This run uses the IHP SG13G2 PDK with a modified .lib file. The gates' delay, capacitance and power values were changed, so the results differ from those of the original IHP SG13G2. The other PDK files (.lef, .gds, wire RC) are unchanged.

`src/rtl/mem_stage_pkg.sv`:
```
// Shared definitions for the memory-access stage: aluop codes for the
// load/store family, bus widths, FSM encodings and small decode helpers.
package mem_stage_pkg;

   // Width of the aluop bus (`AluOpBus).
   localparam int ALU_OP_W  = 8;
   // Width of the data-bus byte-enable field (`DBusBeBus).
   localparam int DBUS_BE_W = 4;

   // Non-memory codes the stage passes straight through.
   localparam logic [ALU_OP_W-1:0] EXE_NOP_OP = 8'b0000_0000;
   localparam logic [ALU_OP_W-1:0] EXE_ADD_OP = 8'b0010_0000;

   // Load/store codes, shared with ex.
   localparam logic [ALU_OP_W-1:0] EXE_LB_OP  = 8'b1110_0000;
   localparam logic [ALU_OP_W-1:0] EXE_LH_OP  = 8'b1110_0001;
   localparam logic [ALU_OP_W-1:0] EXE_LW_OP  = 8'b1110_0011;
   localparam logic [ALU_OP_W-1:0] EXE_LBU_OP = 8'b1110_0100;
   localparam logic [ALU_OP_W-1:0] EXE_LHU_OP = 8'b1110_0101;
   localparam logic [ALU_OP_W-1:0] EXE_SB_OP  = 8'b1110_1000;
   localparam logic [ALU_OP_W-1:0] EXE_SH_OP  = 8'b1110_1001;
   localparam logic [ALU_OP_W-1:0] EXE_SW_OP  = 8'b1110_1011;

   // Memory FSM encodings.
   localparam logic [0:0] MEM_IDLE = 1'b0;
   localparam logic [0:0] MEM_BUSY = 1'b1;

   function automatic logic is_load(input logic [ALU_OP_W-1:0] op);
      case (op)
         EXE_LB_OP, EXE_LBU_OP, EXE_LH_OP, EXE_LHU_OP, EXE_LW_OP: is_load = 1'b1;
         default:                                                is_load = 1'b0;
      endcase
   endfunction

   function automatic logic is_store(input logic [ALU_OP_W-1:0] op);
      case (op)
         EXE_SB_OP, EXE_SH_OP, EXE_SW_OP: is_store = 1'b1;
         default:                         is_store = 1'b0;
      endcase
   endfunction

   function automatic logic is_mem_op(input logic [ALU_OP_W-1:0] op);
      is_mem_op = is_load(op) || is_store(op);
   endfunction

   // Halfwords need addr[0]=0, words need addr[1:0]=0; bytes never misalign.
   function automatic logic is_misaligned(input logic [ALU_OP_W-1:0] op,
                                          input logic [1:0]          addr_lo);
      case (op)
         EXE_LH_OP, EXE_LHU_OP, EXE_SH_OP: is_misaligned = addr_lo[0];
         EXE_LW_OP, EXE_SW_OP:             is_misaligned = (addr_lo != 2'b00);
         default:                          is_misaligned = 1'b0;
      endcase
   endfunction

endpackage

```
`src/rtl/mem_align.sv`:
```
// Combinational data-path helper for mem_stage: store byte-lane steering and
// load byte/half extraction with sign or zero extension.
module mem_align
   import mem_stage_pkg::*;
(
   input  logic [ALU_OP_W-1:0]  st_op,
   input  logic [1:0]           st_addr_lo,
   input  logic [31:0]          st_data,
   output logic [DBUS_BE_W-1:0] st_be,
   output logic [31:0]          st_wdata,
   input  logic [ALU_OP_W-1:0]  ld_op,
   input  logic [1:0]           ld_addr_lo,
   input  logic [31:0]          ld_rdata,
   output logic [31:0]          ld_data
);

   logic [7:0]  ld_byte;
   logic [15:0] ld_half;

   // Store lanes: replicate the narrow datum across the word, enable only its lanes.
   always_comb begin
      st_be    = 4'hF;
      st_wdata = st_data;
      case (st_op)
         EXE_SB_OP: begin
            st_be    = 4'b0001 << st_addr_lo;
            st_wdata = {4{st_data[7:0]}};
         end
         EXE_SH_OP: begin
            st_be    = 4'b0011 << st_addr_lo;
            st_wdata = {2{st_data[15:0]}};
         end
         default: begin
            st_be    = 4'hF;
            st_wdata = st_data;
         end
      endcase
   end

   // Load extract: pick the addressed byte/half, then extend according to the op.
   always_comb begin
      case (ld_addr_lo)
         2'd0:    ld_byte = ld_rdata[7:0];
         2'd1:    ld_byte = ld_rdata[15:8];
         2'd2:    ld_byte = ld_rdata[23:16];
         default: ld_byte = ld_rdata[31:24];
      endcase
      ld_half = ld_addr_lo[1] ? ld_rdata[31:16] : ld_rdata[15:0];
      case (ld_op)
         EXE_LB_OP:  ld_data = {{24{ld_byte[7]}}, ld_byte};
         EXE_LBU_OP: ld_data = {24'h000000, ld_byte};
         EXE_LH_OP:  ld_data = {{16{ld_half[15]}}, ld_half};
         EXE_LHU_OP: ld_data = {16'h0000, ld_half};
         default:    ld_data = ld_rdata;
      endcase
   end

endmodule

```
`src/rtl/mem_stage.sv`:
```
// Memory-access stage: latches ex results, runs load/store transactions on
// the req/ack data bus, flags misaligned accesses and aborts on ack timeout.
module mem_stage
   import mem_stage_pkg::*;
#(
   parameter int unsigned TIMEOUT = 256
) (
   input  logic                 clk,
   input  logic                 rst,
   input  logic [4:0]           ex_wd_i,
   input  logic                 ex_wreg_i,
   input  logic [31:0]          ex_wdata_i,
   input  logic [ALU_OP_W-1:0]  ex_aluop_i,
   input  logic [31:0]          ex_mem_addr_i,
   input  logic [31:0]          ex_reg2_i,
   output logic                 stallreq_o,
   output logic                 dbus_req_o,
   output logic                 dbus_we_o,
   output logic [31:0]          dbus_addr_o,
   output logic [DBUS_BE_W-1:0] dbus_be_o,
   output logic [31:0]          dbus_wdata_o,
   input  logic                 dbus_ack_i,
   input  logic [31:0]          dbus_rdata_i,
   output logic [4:0]           mem_wd_o,
   output logic                 mem_wreg_o,
   output logic [31:0]          mem_wdata_o,
   output logic                 misalign_o,
   output logic                 bus_err_o
);

   localparam int unsigned CNT_W = (TIMEOUT > 1) ? $clog2(TIMEOUT) : 1;

   logic [0:0]           state;
   logic [CNT_W-1:0]     tmo_cnt;
   logic [ALU_OP_W-1:0]  op_q;
   logic [4:0]           wd_q;
   logic                 wreg_q;
   logic [1:0]           addr_lo_q;

   logic                 ex_mem;
   logic                 ex_mis;
   logic                 issue;
   logic                 timeout_hit;
   logic [DBUS_BE_W-1:0] st_be;
   logic [31:0]          st_wdata;
   logic [31:0]          ld_data;

   mem_align u_align (
      .st_op      (ex_aluop_i),
      .st_addr_lo (ex_mem_addr_i[1:0]),
      .st_data    (ex_reg2_i),
      .st_be      (st_be),
      .st_wdata   (st_wdata),
      .ld_op      (op_q),
      .ld_addr_lo (addr_lo_q),
      .ld_rdata   (dbus_rdata_i),
      .ld_data    (ld_data)
   );

   // Decode the incoming ex op and the abort condition for the current cycle.
   always_comb begin
      ex_mem      = is_mem_op(ex_aluop_i);
      ex_mis      = ex_mem && is_misaligned(ex_aluop_i, ex_mem_addr_i[1:0]);
      issue       = (state == MEM_IDLE) && ex_mem && !ex_mis;
      timeout_hit = 1'b0;
      if (TIMEOUT != 0) begin
         timeout_hit = (state == MEM_BUSY) && !dbus_ack_i &&
                       (tmo_cnt == CNT_W'(TIMEOUT - 1));
      end
   end

   // Hold upstream while a request is being issued or is outstanding; ex may
   // advance in the very cycle the ack arrives.
   always_comb begin
      stallreq_o = 1'b0;
      if (!rst) begin
         stallreq_o = (state == MEM_IDLE) ? issue : !dbus_ack_i;
      end
   end

   // FSM, bus request latches, timeout counter and the mem_wb-facing registers.
   always_ff @(posedge clk) begin
      if (rst) begin
         state        <= MEM_IDLE;
         tmo_cnt      <= '0;
         op_q         <= '0;
         wd_q         <= '0;
         wreg_q       <= 1'b0;
         addr_lo_q    <= '0;
         dbus_req_o   <= 1'b0;
         dbus_we_o    <= 1'b0;
         dbus_addr_o  <= '0;
         dbus_be_o    <= '0;
         dbus_wdata_o <= '0;
         mem_wd_o     <= '0;
         mem_wreg_o   <= 1'b0;
         mem_wdata_o  <= '0;
         misalign_o   <= 1'b0;
         bus_err_o    <= 1'b0;
      end else begin
         misalign_o <= 1'b0;
         bus_err_o  <= 1'b0;
         case (state)
            MEM_IDLE: begin
               if (!ex_mem) begin
                  mem_wd_o    <= ex_wd_i;
                  mem_wreg_o  <= ex_wreg_i;
                  mem_wdata_o <= ex_wdata_i;
               end else if (ex_mis) begin
                  misalign_o <= 1'b1;
                  mem_wd_o   <= ex_wd_i;
                  mem_wreg_o <= 1'b0;
               end else begin
                  state        <= MEM_BUSY;
                  tmo_cnt      <= '0;
                  op_q         <= ex_aluop_i;
                  wd_q         <= ex_wd_i;
                  wreg_q       <= ex_wreg_i;
                  addr_lo_q    <= ex_mem_addr_i[1:0];
                  dbus_req_o   <= 1'b1;
                  dbus_we_o    <= is_store(ex_aluop_i);
                  dbus_addr_o  <= {ex_mem_addr_i[31:2], 2'b00};
                  dbus_be_o    <= st_be;
                  dbus_wdata_o <= st_wdata;
                  mem_wreg_o   <= 1'b0;
               end
            end
            default: begin
               if (dbus_ack_i) begin
                  state      <= MEM_IDLE;
                  dbus_req_o <= 1'b0;
                  mem_wd_o   <= wd_q;
                  mem_wreg_o <= wreg_q && is_load(op_q);
                  if (is_load(op_q)) begin
                     mem_wdata_o <= ld_data;
                  end
               end else if (timeout_hit) begin
                  state      <= MEM_IDLE;
                  dbus_req_o <= 1'b0;
                  bus_err_o  <= 1'b1;
                  mem_wreg_o <= 1'b0;
               end else begin
                  tmo_cnt    <= tmo_cnt + 1'b1;
                  mem_wreg_o <= 1'b0;
               end
            end
         endcase
      end
   end

endmodule

```
`config.mk`:
```
export PLATFORM = ihp-sg13g2
export DESIGN_NAME = mem_stage
export DESIGN_NICKNAME = d
export VERILOG_FILES = /design/src/rtl/mem_stage_pkg.sv /design/src/rtl/mem_align.sv /design/src/rtl/mem_stage.sv
export SDC_FILE = /design/constraint.sdc
export NUM_CORES = 1
export LEC_CHECK = 0
export ABC_AREA = 1
export BUFFER_PORTS_ARGS = -buffer_cell sg13g2_buf_2
export CAP_MARGIN = 20
export CORE_ASPECT_RATIO = 2
export CORE_MARGIN = 20
export CORE_UTILIZATION = 48
export CTS_BUF_LIST = sg13g2_buf_2
export DETAILED_ROUTE_END_ITERATION = 10
export LIB_FILES = /design/modified/sg13g2_stdcell_typ_1p20V_25C.lib
export PLACE_DENSITY = 0.88
export SYNTH_ARGS = -nofsm -noshare
export SYNTH_HDL_FRONTEND = slang
export SYNTH_SLANG_ARGS = --single-unit
```
`constraint.sdc`:
```
create_clock -name clk -period 1.1 [get_ports clk]
set_clock_uncertainty 0.1 [all_clocks]
set_input_delay 0.22 -clock clk [delete_from_list [all_inputs] [get_ports clk]]
set_output_delay 0.22 -clock clk [all_outputs]
set_load 0.005 [all_outputs]
```
`ihp-sg13g2_excerpts/config.mk`:
```
# Some lines of ihp-sg13g2/config.mk
# A value set with ?= is a default, which the design's own settings replace.
export DONT_USE_CELLS += \
sg13g2_lgcp_1 \
sg13g2_sighold \
sg13g2_slgcp_1 \
sg13g2_dfrbp_2
export CORE_MARGIN ?= 17.5
export PLACE_DENSITY ?= 0.65
export MIN_ROUTING_LAYER    ?= Metal2
export MAX_ROUTING_LAYER    ?= Metal5
```
`ihp-sg13g2_excerpts/tech.lef`:
```
# Some lines of ihp-sg13g2/lef/sg13g2_tech.lef
LAYER Metal1
  TYPE ROUTING ;
  DIRECTION HORIZONTAL ;
  PITCH 0.42 ;
  WIDTH 0.16 ;
END Metal1
LAYER Metal2
  TYPE ROUTING ;
  DIRECTION VERTICAL ;
  PITCH 0.48 ;
  WIDTH 0.20 ;
END Metal2
LAYER Metal3
  TYPE ROUTING ;
  DIRECTION HORIZONTAL ;
  PITCH 0.42 ;
  WIDTH 0.20 ;
END Metal3
LAYER Metal4
  TYPE ROUTING ;
  DIRECTION VERTICAL ;
  PITCH 0.48 ;
  WIDTH 0.20 ;
END Metal4
LAYER Metal5
  TYPE ROUTING ;
  DIRECTION HORIZONTAL ;
  PITCH 0.42 ;
  WIDTH 0.20 ;
END Metal5
# Some lines of ihp-sg13g2/lef/sg13g2_stdcell.lef
SITE CoreSite
  CLASS CORE ;
  SIZE 0.48 BY 3.78 ;
END CoreSite
```
`ihp-sg13g2_excerpts/setRC.tcl`:
```
# Some lines of ihp-sg13g2/setRC.tcl
# Resistance in kohm and capacitance in pF, per um of wire. Final timing uses extracted values instead.
set_layer_rc -layer Metal2 -resistance 2.53519E-03 -capacitance 1.69121E-04
set_layer_rc -layer Metal3 -resistance 1.54329E-03 -capacitance 1.82832E-04
set_layer_rc -layer Metal4 -resistance 6.31424E-04 -capacitance 1.66454E-04
set_layer_rc -layer Metal5 -resistance 6.84051E-04 -capacitance 8.57431E-05
set_wire_rc -signal -resistance 2.07259E-03 -capacitance 1.73072E-04
set_wire_rc -clock -resistance 2.48603E-03 -capacitance 1.44812E-04
```
`ihp-sg13g2_excerpts/modified/cells.lib`:
```
/* Modified .lib (not the original IHP SG13G2 values) */
/* Excerpt of the modified library that the flow read. It holds, for a selection of cell families,
   the type with the most instances after synthesis. Some cells of the worst setup path after layout
   are included. Some of that path's arcs have their delay table, with only the index points near
   the path's slews and loads. Further tables are examples, with their first few index points only.
   Everything else is left out. */
/* /design/modified/sg13g2_stdcell_typ_1p20V_25C.lib (modified) */
library (sg13g2_stdcell_typ_1p20V_25C) {
  delay_model : table_lookup;
  capacitive_load_unit (1,pf);
  leakage_power_unit : "1pW";
  time_unit : "1ns";
  voltage_unit : "1V";
  nom_voltage : 1.2;
  power_lut_template (POWER_7x7ds1) {
    variable_1 : input_transition_time;
    variable_2 : total_output_net_capacitance;
  }
  lu_table_template (TIMING_DELAY_7x7ds1) {
    variable_1 : input_net_transition;
    variable_2 : total_output_net_capacitance;
  }
  power_lut_template (passive_POWER_7x1ds1) {
    variable_1 : input_transition_time;
  }
  cell (sg13g2_a21oi_1) {
    area : 9.072;
    cell_leakage_power : 68.6862;
    pin (Y) {
      direction : "output";
      function : "!((A1*A2)+B1)";
      internal_power () {
        related_pin : "B1";
        rise_power (POWER_7x7ds1) {
          index_1 ("0.0186, 0.0966, 0.174");
          index_2 ("0.001, 0.0234, 0.039");
          values ( \
            "0.00244731, 0.00293559, 0.00289055", \
            "0.00238244, 0.00266401, 0.00271643", \
            "0.00255049, 0.00258047, 0.00264541" \
          );
        }
      }
    }
    pin (A1) {
      direction : "input";
      capacitance : 0.00397837;
    }
    pin (A2) {
      direction : "input";
      capacitance : 0.00402533;
    }
    pin (B1) {
      direction : "input";
      capacitance : 0.00379934;
    }
  }
  cell (sg13g2_a21oi_2) {
    area : 14.5152;
    pin (Y) {
      direction : "output";
      function : "!((A1*A2)+B1)";
      timing () {
        related_pin : "A1";
        timing_sense : negative_unate;
        timing_type : combinational;
        cell_rise (TIMING_DELAY_7x7ds1) {
          index_1 ("0.0186, 0.0966, 0.174");
          index_2 ("0.001, 0.0468, 0.078");
          values ( \
            "0.023906, 0.0999712, 0.150641", \
            "0.0376868, 0.1181, 0.169028", \
            "0.0449342, 0.133292, 0.18486" \
          );
        }
      }
    }
    pin (A1) {
      direction : "input";
      capacitance : 0.00767321;
    }
    pin (A2) {
      direction : "input";
      capacitance : 0.00802597;
    }
    pin (B1) {
      direction : "input";
      capacitance : 0.00744495;
    }
  }
  cell (sg13g2_buf_1) {
    area : 7.2576;
    cell_leakage_power : 88.2536;
    pin (X) {
      direction : "output";
      function : "A";
    }
    pin (A) {
      direction : "input";
      capacitance : 0.00215022;
    }
  }
  cell (sg13g2_buf_2) {
    area : 9.072;
    pin (X) {
      direction : "output";
      function : "A";
      timing () {
        related_pin : "A";
        timing_sense : positive_unate;
        timing_type : combinational;
        cell_rise (TIMING_DELAY_7x7ds1) {
          index_1 ("0.0186, 0.0966");
          index_2 ("0.001, 0.0468, 0.078");
          values ( \
            "0.0527042, 0.11863, 0.159769", \
            "0.0878979, 0.15484, 0.195934" \
          );
        }
      }
    }
    pin (A) {
      direction : "input";
      capacitance : 0.0024883;
    }
  }
  cell (sg13g2_dfrbpq_1) {
    area : 48.9888;
    cell_leakage_power : 541.147;
    pin (Q) {
      direction : "output";
      function : "IQ";
    }
    pin (CLK) {
      direction : "input";
      capacitance : 0.00351749;
      internal_power () {
        rise_power (passive_POWER_7x1ds1) {
          index_1 ("0.0186, 0.0966, 0.174");
          values ( \
            "0.0086165, 0.00831519, 0.00833578" \
          );
        }
      }
    }
    pin (D) {
      direction : "input";
      capacitance : 0.00180292;
    }
    pin (RESET_B) {
      direction : "input";
      capacitance : 0.00646006;
    }
    ff (IQ,IQN) {
      clear : "RESET_B'";
      clocked_on : "CLK";
      next_state : "D";
    }
  }
  cell (sg13g2_dfrbpq_2) {
    area : 50.8032;
    pin (Q) {
      direction : "output";
      function : "IQ";
      timing () {
        related_pin : "CLK";
        timing_sense : non_unate;
        timing_type : rising_edge;
        cell_rise (TIMING_DELAY_7x7ds1) {
          index_1 ("0.0186, 0.0966, 0.174");
          index_2 ("0.001, 0.0468");
          values ( \
            "0.127284, 0.181826", \
            "0.155821, 0.210357", \
            "0.175343, 0.229867" \
          );
        }
      }
    }
    pin (CLK) {
      direction : "input";
      capacitance : 0.00352941;
    }
    pin (D) {
      direction : "input";
      capacitance : 0.00180757;
    }
    pin (RESET_B) {
      direction : "input";
      capacitance : 0.00651601;
    }
    ff (IQ,IQN) {
      clear : "RESET_B'";
      clocked_on : "CLK";
      next_state : "D";
    }
  }
  cell (sg13g2_inv_1) {
    area : 5.4432;
    cell_leakage_power : 45.3623;
    pin (Y) {
      direction : "output";
      function : "!(A)";
    }
    pin (A) {
      direction : "input";
      capacitance : 0.0040431;
    }
  }
  cell (sg13g2_inv_2) {
    area : 7.2576;
    pin (Y) {
      direction : "output";
      function : "!(A)";
      timing () {
        related_pin : "A";
        timing_sense : negative_unate;
        timing_type : combinational;
        cell_fall (TIMING_DELAY_7x7ds1) {
          index_1 ("0.0186, 0.0966");
          index_2 ("0.001, 0.0468, 0.078");
          values ( \
            "0.0117659, 0.0487335, 0.0721861", \
            "0.0232683, 0.0797293, 0.105427" \
          );
        }
      }
    }
    pin (A) {
      direction : "input";
      capacitance : 0.00800158;
    }
  }
  cell (sg13g2_inv_4) {
    area : 10.8864;
    pin (Y) {
      direction : "output";
      function : "!(A)";
      timing () {
        related_pin : "A";
        timing_sense : negative_unate;
        timing_type : combinational;
        cell_fall (TIMING_DELAY_7x7ds1) {
          index_1 ("0.0186, 0.0966");
          index_2 ("0.001, 0.0936");
          values ( \
            "0.0110599, 0.0490377", \
            "0.0217466, 0.0800204" \
          );
        }
      }
    }
    pin (A) {
      direction : "input";
      capacitance : 0.0158218;
    }
  }
  cell (sg13g2_mux2_1) {
    area : 18.144;
    cell_leakage_power : 209.388;
    pin (X) {
      direction : "output";
      function : "(!S*A0)+(S*A1)";
      timing () {
        related_pin : "A0";
        timing_sense : positive_unate;
        timing_type : combinational;
        cell_rise (TIMING_DELAY_7x7ds1) {
          index_1 ("0.0186, 0.0966, 0.174");
          index_2 ("0.001, 0.0234, 0.039");
          values ( \
            "0.0419918, 0.0795274, 0.103121", \
            "0.0608677, 0.0985802, 0.122225", \
            "0.0737127, 0.1119, 0.135621" \
          );
        }
      }
    }
    pin (A0) {
      direction : "input";
      capacitance : 0.00344788;
    }
    pin (A1) {
      direction : "input";
      capacitance : 0.00357692;
    }
    pin (S) {
      direction : "input";
      capacitance : 0.00626238;
    }
  }
  cell (sg13g2_nand2_1) {
    area : 7.2576;
    cell_leakage_power : 51.1847;
    pin (Y) {
      direction : "output";
      function : "!(A*B)";
      timing () {
        related_pin : "A";
        timing_sense : negative_unate;
        timing_type : combinational;
        cell_rise (TIMING_DELAY_7x7ds1) {
          index_1 ("0.0186, 0.0966, 0.174");
          index_2 ("0.001, 0.0234, 0.039");
          values ( \
            "0.0115862, 0.0442988, 0.066349", \
            "0.0222899, 0.0660516, 0.0888884", \
            "0.0276314, 0.0832871, 0.108851" \
          );
        }
      }
    }
    pin (A) {
      direction : "input";
      capacitance : 0.00317452;
    }
    pin (B) {
      direction : "input";
      capacitance : 0.00327593;
    }
  }
  cell (sg13g2_nor2_1) {
    area : 7.2576;
    cell_leakage_power : 62.1926;
    pin (Y) {
      direction : "output";
      function : "!(A+B)";
    }
    pin (A) {
      direction : "input";
      capacitance : 0.00343597;
    }
    pin (B) {
      direction : "input";
      capacitance : 0.00329854;
    }
  }
  cell (sg13g2_nor2_2) {
    area : 10.8864;
    pin (Y) {
      direction : "output";
      function : "!(A+B)";
      timing () {
        related_pin : "A";
        timing_sense : negative_unate;
        timing_type : combinational;
        cell_rise (TIMING_DELAY_7x7ds1) {
          index_1 ("0.0186, 0.0966");
          index_2 ("0.001, 0.0234, 0.039");
          values ( \
            "0.0287581, 0.0775282, 0.110639", \
            "0.0457915, 0.0999355, 0.133627" \
          );
        }
      }
    }
    pin (A) {
      direction : "input";
      capacitance : 0.00655775;
    }
    pin (B) {
      direction : "input";
      capacitance : 0.00633288;
    }
  }
  cell (sg13g2_o21ai_1) {
    area : 9.072;
    cell_leakage_power : 74.7176;
    pin (Y) {
      direction : "output";
      function : "!((A1+A2)*B1)";
      timing () {
        related_pin : "A1";
        timing_sense : negative_unate;
        timing_type : combinational;
        cell_rise (TIMING_DELAY_7x7ds1) {
          index_1 ("0.0186, 0.0966, 0.174");
          index_2 ("0.001, 0.0234");
          values ( \
            "0.0347576, 0.116286", \
            "0.0495811, 0.133137", \
            "0.0592197, 0.147558" \
          );
        }
      }
      internal_power () {
        related_pin : "B1";
        rise_power (POWER_7x7ds1) {
          index_1 ("0.0186, 0.0966, 0.174");
          index_2 ("0.001, 0.0234");
          values ( \
            "0.00153626, 0.00200214", \
            "0.00139714, 0.00178803", \
            "0.00153165, 0.00165681" \
          );
        }
      }
    }
    pin (A1) {
      direction : "input";
      capacitance : 0.0032704;
    }
    pin (A2) {
      direction : "input";
      capacitance : 0.00324038;
    }
    pin (B1) {
      direction : "input";
      capacitance : 0.00311334;
    }
  }
  cell (sg13g2_or2_1) {
    area : 9.072;
    cell_leakage_power : 74.6817;
    pin (X) {
      direction : "output";
      function : "(A+B)";
      timing () {
        related_pin : "A";
        timing_sense : positive_unate;
        timing_type : combinational;
        cell_rise (TIMING_DELAY_7x7ds1) {
          index_1 ("0.0186, 0.0966");
          index_2 ("0.001, 0.0234, 0.039");
          values ( \
            "0.0450934, 0.0978728, 0.132619", \
            "0.0748243, 0.128022, 0.162811" \
          );
        }
      }
    }
    pin (A) {
      direction : "input";
      capacitance : 0.00239469;
    }
    pin (B) {
      direction : "input";
      capacitance : 0.00222821;
    }
  }
  cell (sg13g2_tiehi) {
    area : 7.2576;
    cell_leakage_power : 32.517;
    pin (L_HI) {
      direction : "output";
      function : "1";
    }
  }
}
```
# results with the modified .lib
## Yosys cells after proc, flatten, opt, wreduce, memory -nomap -nowiden

Cells that the tools add are included.

- Flip-flop bits (word level): 133
- Latch bits: 0
- RAM bits: 0
- Bits in read-only memories: 0
- Input port bits: 145
- Output and inout port bits: 111
- Memories kept: 0

- Add/sub/neg operators: 1
- Multipliers: 0
- Div/mod/pow operators: 0
- $lt $le $gt $ge: 0
- Equality and inequality tests: 24
- Shift-type cells: 2
- Multiplexer cells: 42
- Bitwise operators: 3
- Reduce and logical (&&, ||, !) cells: 24

Operators by type and width:

| kind | count |
|---|---|
| 32-bit 2-to-1 mux | 4 |
| 32-bit one-hot mux with 4 select lines | 1 |
| 8-bit equality test (second input constant) | 14 |
| 32-bit one-hot mux with 2 select lines | 1 |
| 8-bit 2-to-1 mux | 5 |
| 8-bit one-hot mux with 3 select lines | 1 |
| 1-bit 2-to-1 mux | 23 |
| 5-bit 2-to-1 mux | 4 |
| 16-bit 2-to-1 mux | 1 |
| 3-bit OR reduction | 4 |
| 2-bit != test (second input constant) | 5 |
| 5-bit OR reduction | 2 |
| 3-bit AND reduction | 3 |
| 8-bit by 1-bit adder with 8-bit output (second input constant) | 1 |
| 4-bit one-hot mux with 2 select lines | 1 |
| 1-bit logical AND | 6 |
| 3-bit by 2-bit != test with 1-bit output (second input constant) | 2 |
| 4-bit AND reduction | 1 |
| 2-bit nonzero test | 2 |
| 1-bit by 2-bit left shift with 4-bit output (first input constant) | 1 |
| 2-bit by 2-bit left shift with 4-bit output (first input constant) | 1 |
| 1-bit inverter | 3 |
| 2-bit by 1-bit equality test with 1-bit output (second input constant) | 1 |
| 2-bit equality test (second input constant) | 1 |
| 7 further kinds | 8 |

## Logic depth before layout (Yosys ltp)

- Depth in word-level cells: 9
- Mapped depth: 13
- Gate-level depth less buffers: 11

## Cells and area by module

A second synthesis with hierarchy kept.

- Cell total of the unflattened synthesis: 1037
- Area total of the unflattened synthesis: 14509.8 um2

Modules (own cells, without submodules):

| module | times used | cells an instance | area each (um2) |
|---|---|---|---|
| mem_stage | 1 | 749 | 12082.1 |
| mem_align | 1 | 288 | 2427.7 |

## Least setup slack after synthesis

Ideal clock, no wire load.

- Kind: input to output
- Start: input ex_aluop_i[4]
- End: output stallreq_o
- Arrival time: 793 ps
- Slack: -13 ps
- Stages on the path: 11
- Path buffers: 4
- Path through: inv_1 -> nand2_2 -> nor2_2 -> nand3b_1 -> buf_4 -> nand2_2 -> nand3_1 -> buf_8 -> buf_8 -> buf_8 -> a21oi_1

- Word-level cells in the longest chain between the ends: 9
- Elaborated cells between the ends (all ways): 22
- Those cells by class: 8 x eq/ne; 5 x mux; 9 x reduce/logical

Ends and longest elaborated chain:

| item | RTL line | RTL |
|---|---|---|
| start: declaration | mem_stage.sv:13 | `input logic [ALU_OP_W-1:0] ex_aluop_i,` |
| 8-bit equality test (on tied branches) | mem_stage_pkg.sv:29, mem_stage_pkg.sv:49, mem_stage_pkg.sv:36 |  |
| 5-bit OR reduction / 3-bit OR reduction (equally long branches) | mem_stage_pkg.sv:29, mem_stage_pkg.sv:36 |  |
| 1-bit 2-to-1 mux (on tied branches) | mem_stage_pkg.sv:29, mem_stage_pkg.sv:36 |  |
| 1-bit logical OR | mem_stage_pkg.sv:43 | `is_mem_op = is_load(op) \|\| is_store(op);` |
| 1-bit logical AND | mem_stage.sv:63 | `ex_mis = ex_mem && is_misaligned(ex_aluop_i, ex_mem_addr_i[1:0]);` |
| 1-bit logical NOT | mem_stage.sv:64 | `issue = (state == MEM_IDLE) && ex_mem && !ex_mis;` |
| 1-bit logical AND (*) | mem_stage.sv:64 |  |
| 1-bit 2-to-1 mux (*) | mem_stage.sv:77 | `stallreq_o = (state == MEM_IDLE) ? issue : !dbus_ack_i;` |
| 1-bit 2-to-1 mux (*) | mem_stage.sv:76 | `if (!rst) begin` |
| end: declaration | mem_stage.sv:16 | `output logic stallreq_o,` |

Every way passes the cells marked *; elsewhere a longest branch is shown, timed or not.

## Worst setup path in the final report

- Start: register state
- End: output stallreq_o

- Word-level cells in the longest chain between the ends: 5

Ends and longest elaborated chain:

| item | RTL line | RTL |
|---|---|---|
| start: declaration | mem_stage.sv:33 | `logic [0:0] state;` |
| start signal: assignment | mem_stage.sv:84 | `state <= MEM_IDLE;` |
| start signal: assignment | mem_stage.sv:114 | `state <= MEM_BUSY;` |
| start signal: assignment | mem_stage.sv:130 | `state <= MEM_IDLE;` |
| 1-bit inverter (no line) | -- |  |
| 1-bit logical AND (2 in a row) | mem_stage.sv:64 |  |
| 1-bit 2-to-1 mux (*) | mem_stage.sv:77 |  |
| 1-bit 2-to-1 mux (*) | mem_stage.sv:76 |  |

Marked as above.

## The excerpt's cells in the synthesized netlist

Cells by type:

| cell | count | area (um2) |
|---|---|---|
| nand2_1 | 151 | 1095.9 |
| o21ai_1 | 137 | 1242.9 |
| a21oi_1 | 135 | 1224.7 |
| dfrbpq_1 | 133 | 6515.5 |
| inv_1 | 102 | 555.2 |
| buf_1 | 24 | 174.2 |
| nor2_1 | 22 | 159.7 |
| mux2_1 | 20 | 362.9 |
| buf_2 | 19 | 172.4 |
| nor2_2 | 2 | 21.8 |
| inv_4 | 1 | 10.9 |
| or2_1 | 1 | 9.1 |
| tiehi | 1 | 7.3 |
| other types (13) | 140 | 1567.6 |
| all cells | 888 | 13119.9 |

## Cell delays on the worst setup path of the routed design

Loads are pin plus wire capacitance. Wire resistance can move a delay away from a plain table lookup.

- Kind: register to output
- Launch clock arrival: 0.3946 ns

Arcs:

| cell | arc | edges | wire delay to the input (ns) | slew at the input (ns) | fanout | load capacitance (pF) | arc delay (ns) | output arrival (ns) |
|---|---|---|---|---|---|---|---|---|
| dfrbpq_2 | CLK->Q | rise->rise | 0.0000 | 0.0628 | 2 | 0.0215 | 0.1678 | 0.5623 |
| inv_4 | A->Y | rise->fall | 0.0003 | 0.0424 | 3 | 0.0286 | 0.0270 | 0.5896 |
| nor2_2 | A->Y | fall->rise | 0.0009 | 0.0214 | 2 | 0.0190 | 0.0684 | 0.6590 |
| inv_2 | A->Y | rise->fall | 0.0004 | 0.0689 | 3 | 0.0178 | 0.0371 | 0.6965 |
| a21oi_2 | A1->Y | fall->rise | 0.0004 | 0.0281 | 1 | 0.0116 | 0.0432 | 0.7401 |
| buf_2 | A->X | rise->rise | 0.0003 | 0.0431 | 1 | 0.0071 | 0.0726 | 0.8130 |

- Arrival time: 0.8131 ns
- Required time: 0.7800 ns
- Slack: -0.0331 ns

# results with the modified .lib
==> results.json <==
{
  "num_rows": 61,
  "violations": "fanout limit, setup timing",
  "path_clk_slew_ns": 0.06,
  "finalHoldViolCount": 0,
  "slew-limit-headroom": 0.8949,
  "grt_use_metal2": 0.3571,
  "crit_path_end_kind": "output pin",
  "cpPeakStageDelay_ns": 0.17,
  "min_path_type": "in -> reg",
  "cap_violations": 0,
  "fp.dieH_um": 273.8,
  "worstMarginPinSlew_ns": 0.2635,
  "die_x_um": 156.9,
  "finalCritPeriodShare": 1.030,
  "synth.largest_area_cell": "dfrbpq_1",
  "metal3_usage": 0.1919,
  "p_seq_frac": 0.612,
  "critPathBufInv": 3,
  "finalSetupTns_ns": -0.03307,
  "core_sq_um": 26890,
  "gp_congestion": 0.5928,
  "cts.path.max_buffers": 3,
  "syn_area_sq_um": 13120,
  "gr-total-overflow": 0,
  "fin_ws_ns": -0.03307,
  "hold-path-endpoint": "dbus_wdata_o[15]",
  "fmax_mhz": 882.6,
  "crit_fanout": 3,
  "nets": 1675,
  "antenna_found_initial": 0,
  "regToRegEndpoint": "tmo_cnt[2]",
  "first_global_vias": 8953,
  "rsz0062_at_grt": "true",
  "synth_top_cell_area_share": 0.4966,
  "path_class": "reg -> out",
  "design_area_sq_um": 19830,
  "synth.area.mux_share": 0.02766,
  "cts-buffers-inserted": 49,
  "period_minus_slack_ns": 1.133,
  "setup_viol": 1,
  "routed-via-count": 9341,
  "numPortBuffers": 253,
  "crit_family": "flip-flops",
  "cts_tree": "built",
  "drtIter0Drc": 925,
  "syn_inst": 888,
  "grt_usage": 0.1417,
  "path_cells": "inv_4 -> nor2_2 -> inv_2 -> a21oi_2 -> buf_2",
  "required_ns": 0.78,
  "synth_cell_types": 26,
  "wl_metal4_mm": 6.306,
  "reg2reg_depth": 7,
  "wl_metal2_mm": 21.62,
  "syn_avg_cell_area_sq_um": 14.77,
  "grt_start_max_net_pins": 17,
  "synth_top_cells_by_area": "dfrbpq_1 50%, o21ai_1 9.5%, a21oi_1 9.3%, nand2_1 8.4%, inv_1 4.2%",
  "clkPwrFrac": 0.246,
  "io_pins": 256,
  "hold_depth": 5,
  "preCtsSetupSlack_ns": -0.03075,
  "h-tree-depth": 5,
  "diodes": 0,
  "clockRootBuffer": "buf_2",
  "drv_slew": 0,
  "detail_route.wl_per_cell_um": 30.45,
  "ys_warn_count": 1,
  "grt_pass1_wl_mm": 67.38,
  "cp-start-kind": "flop",
  "fin_cells": 1533,
  "placed_cell_area_sq_um": 16840,
  "fp.dieArea_sq_um": 42960,
  "place_hpwl_mm": 28.21,
  "status": "finished with violations",
  "synthSimpleGateAreaFrac": 0.1828,
  "intPower_mw": 6.542,
  "start_util": 0.4878,
  "synthToLayoutAreaGrowth_pct": 51.15,
  "ant_nets": 0,
  "r2r-start": "state",
  "insertion_delay_ns": 0.39,
  "grt_use_metal4": 0.03764,
  "power_switching_mw": 2.056,
  "p_leak_nw": 423.6,
  "reg2reg_setup_slack_ns": 0.03,
  "firstDrtPassIters": 4,
  "drt-vias-per-instance": 6.093,
  "synth_compound_area_frac": 0.1889,
  "arrival_ns": 0.81,
  "p_comb_frac": 0.142,
  "hold_start": "ex_aluop_i[0]",
  "cts_sinks": 133,
  "dp.cells": 1323,
  "synth_comb_area_leader": "compound AO/OA/AOI/OAI gates",
  "routed_wl_mm": 46.68,
  "wl_metal3_mm": 18.66,
  "total_power_mw": 8.598,
  "slowest_stage": "dfrbpq_2",
  "peakVddDrop_uv": 10660,
  "drv_fanout": 1,
  "ys_seq_elements": 133,
  "swShare": 0.2391,
  "synthXorXnorAreaFrac": 0,
  "n_tap_cell": 0,
  "drc": 0,
  "power_density_nw_per_um2": 433.5,
  "synth_seq_area_share": 0.4966,
  "busiest_layer": "Metal2",
  "drive_gt1_frac": 0.2414
}
-- power by group through the flow --
stage,Clock [mW],Sequential [mW],Combinational [mW]
final,2.11,5.27,1.22
after global routing,2.33,5.26,1.30
after CTS,2.10,5.26,1.11
after detailed placement,0,5.34,0.829
after global placement,0,5.34,0.811
after floorplan,0,5.34,0.412
-- metrics by stage --
stage / util / hold slack [ns]
2_1_floorplan: - / 0.07998
4_1_cts: 0.7359 / 0.001718
6_report: 0.7374 / 0.06400
5_1_grt: 0.7374 / 0.01555
3_5_place_dp: 0.6261 / 0.09712
3_3_place_gp: 0.6261 / 0.09150
-- layout by cell type (no fill, tap or decap), types with 60 or more instances in the layout --
| cell type | n |
|---|---|
| tiehi | 133 |
| nand2_1 | 151 |
| buf_1 | 66 |
| a21oi_1 | 134 |
| dfrbpq_1 | 132 |
| nand3_1 | 60 |
| dlygate4sd3_1 | 150 |
| buf_2 | 327 |
| inv_1 | 104 |
| o21ai_1 | 137 |
-- Yosys cell counts --
library cell	n
a21oi_1	135
tiehi	1
nand2_2	3
nor4_1	1
buf_1	24
nor2b_2	1
o21ai_1	137
buf_4	9
dfrbpq_1	133
buf_8	13
nand2b_1	29
a22oi_1	1
or2_1	1
nor2b_1	3
buf_2	19
mux2_1	20
inv_4	1
nor2_2	2
nand2_1	151
nor3_1	3
nor2_1	22
nand3_1	60
nand3b_1	11
nand4_1	5
inv_1	102
tielo	1
-- flip-flops by register name (all words and copies together), names as in the netlist --
name,count
mem_wreg_o,1
mem_wd_o,5
tmo_cnt,8
dbus_be_o,4
dbus_req_o,1
mem_wdata_o,32
dbus_wdata_o,32
bus_err_o,1
dbus_addr_o,30
wreg_q,1
op_q,8
dbus_we_o,1
wd_q,5
misalign_o,1
state,1
addr_lo_q,2
-- final cells by class --
| cell class | instances | area, sq um |
|---|---|---|
| Inverter | 103 | 575.2 |
| Timing Repair Buffer | 523 | 6035 |
| Fill cell | 1056 | 7063 |
| Sequential cell | 133 | 6517 |
| Clock inverter | 5 | 27.22 |
| Tie cell | 135 | 979.8 |
| Clock buffer | 49 | 444.5 |
| Multi-Input combinational cell | 585 | 5253 |
-- how the worst max path moves through the flow --
stage / startpoint / to / slack [ns] / cells past startpoint
detailed placement: ex_aluop_i[4] / dbus_addr_o[12] / -0.03 / 12
floorplan: ex_aluop_i[4] / stallreq_o / 0.0007 / 11
global placement: ex_aluop_i[4] / dbus_addr_o[12] / -0.0007 / 12
global route: state / stallreq_o / -0.12 / 4
CTS: state / stallreq_o / -0.08 / 5
finish: state / stallreq_o / -0.03 / 5
-- worst reg2reg max path: stages, from the launching register on --
cell and delay [ns]:
dfrbpq_2 0.17, inv_4 0.03, nor2_2 0.07, dlygate4sd3_1 0.38
nand2_1 0.06, buf_4 0.10, nand3_1 0.03, a21oi_1 0.04
-- per-layer routing --
| metal | share of wire | vias up |
|---|---|---|
| Metal1 | - | 4169 |
| Metal2 | 0.46 | 4354 |
| Metal3 | 0.40 | 798 |
| Metal4 | 0.14 | 20 |
| Metal5 | 0.0021 | - |
-- logic make-up (layout without fill, tap and decap cells) --
| group | count (synthesis) | after routing |
|---|---|---|
| flip-flops | 133 | 133 |
| AND/OR/NAND/NOR | 292 | 292 |
| multiplexers | 20 | 20 |
| AO/OA/AOI/OAI | 273 | 273 |
| buffers and inverters | 168 | 680 |
| other | 2 | 135 |
-- what timing repair did --
item                                   4_1_cts  5_1_grt
setup buffers                                4        3
endpoints found under the hold margin      129        1
pin swaps                                    1        2
setup endpoints to repair                    1       23
hold buffers                               149        1
resized for setup                            5        9
(Power assumes the default switching activity.)
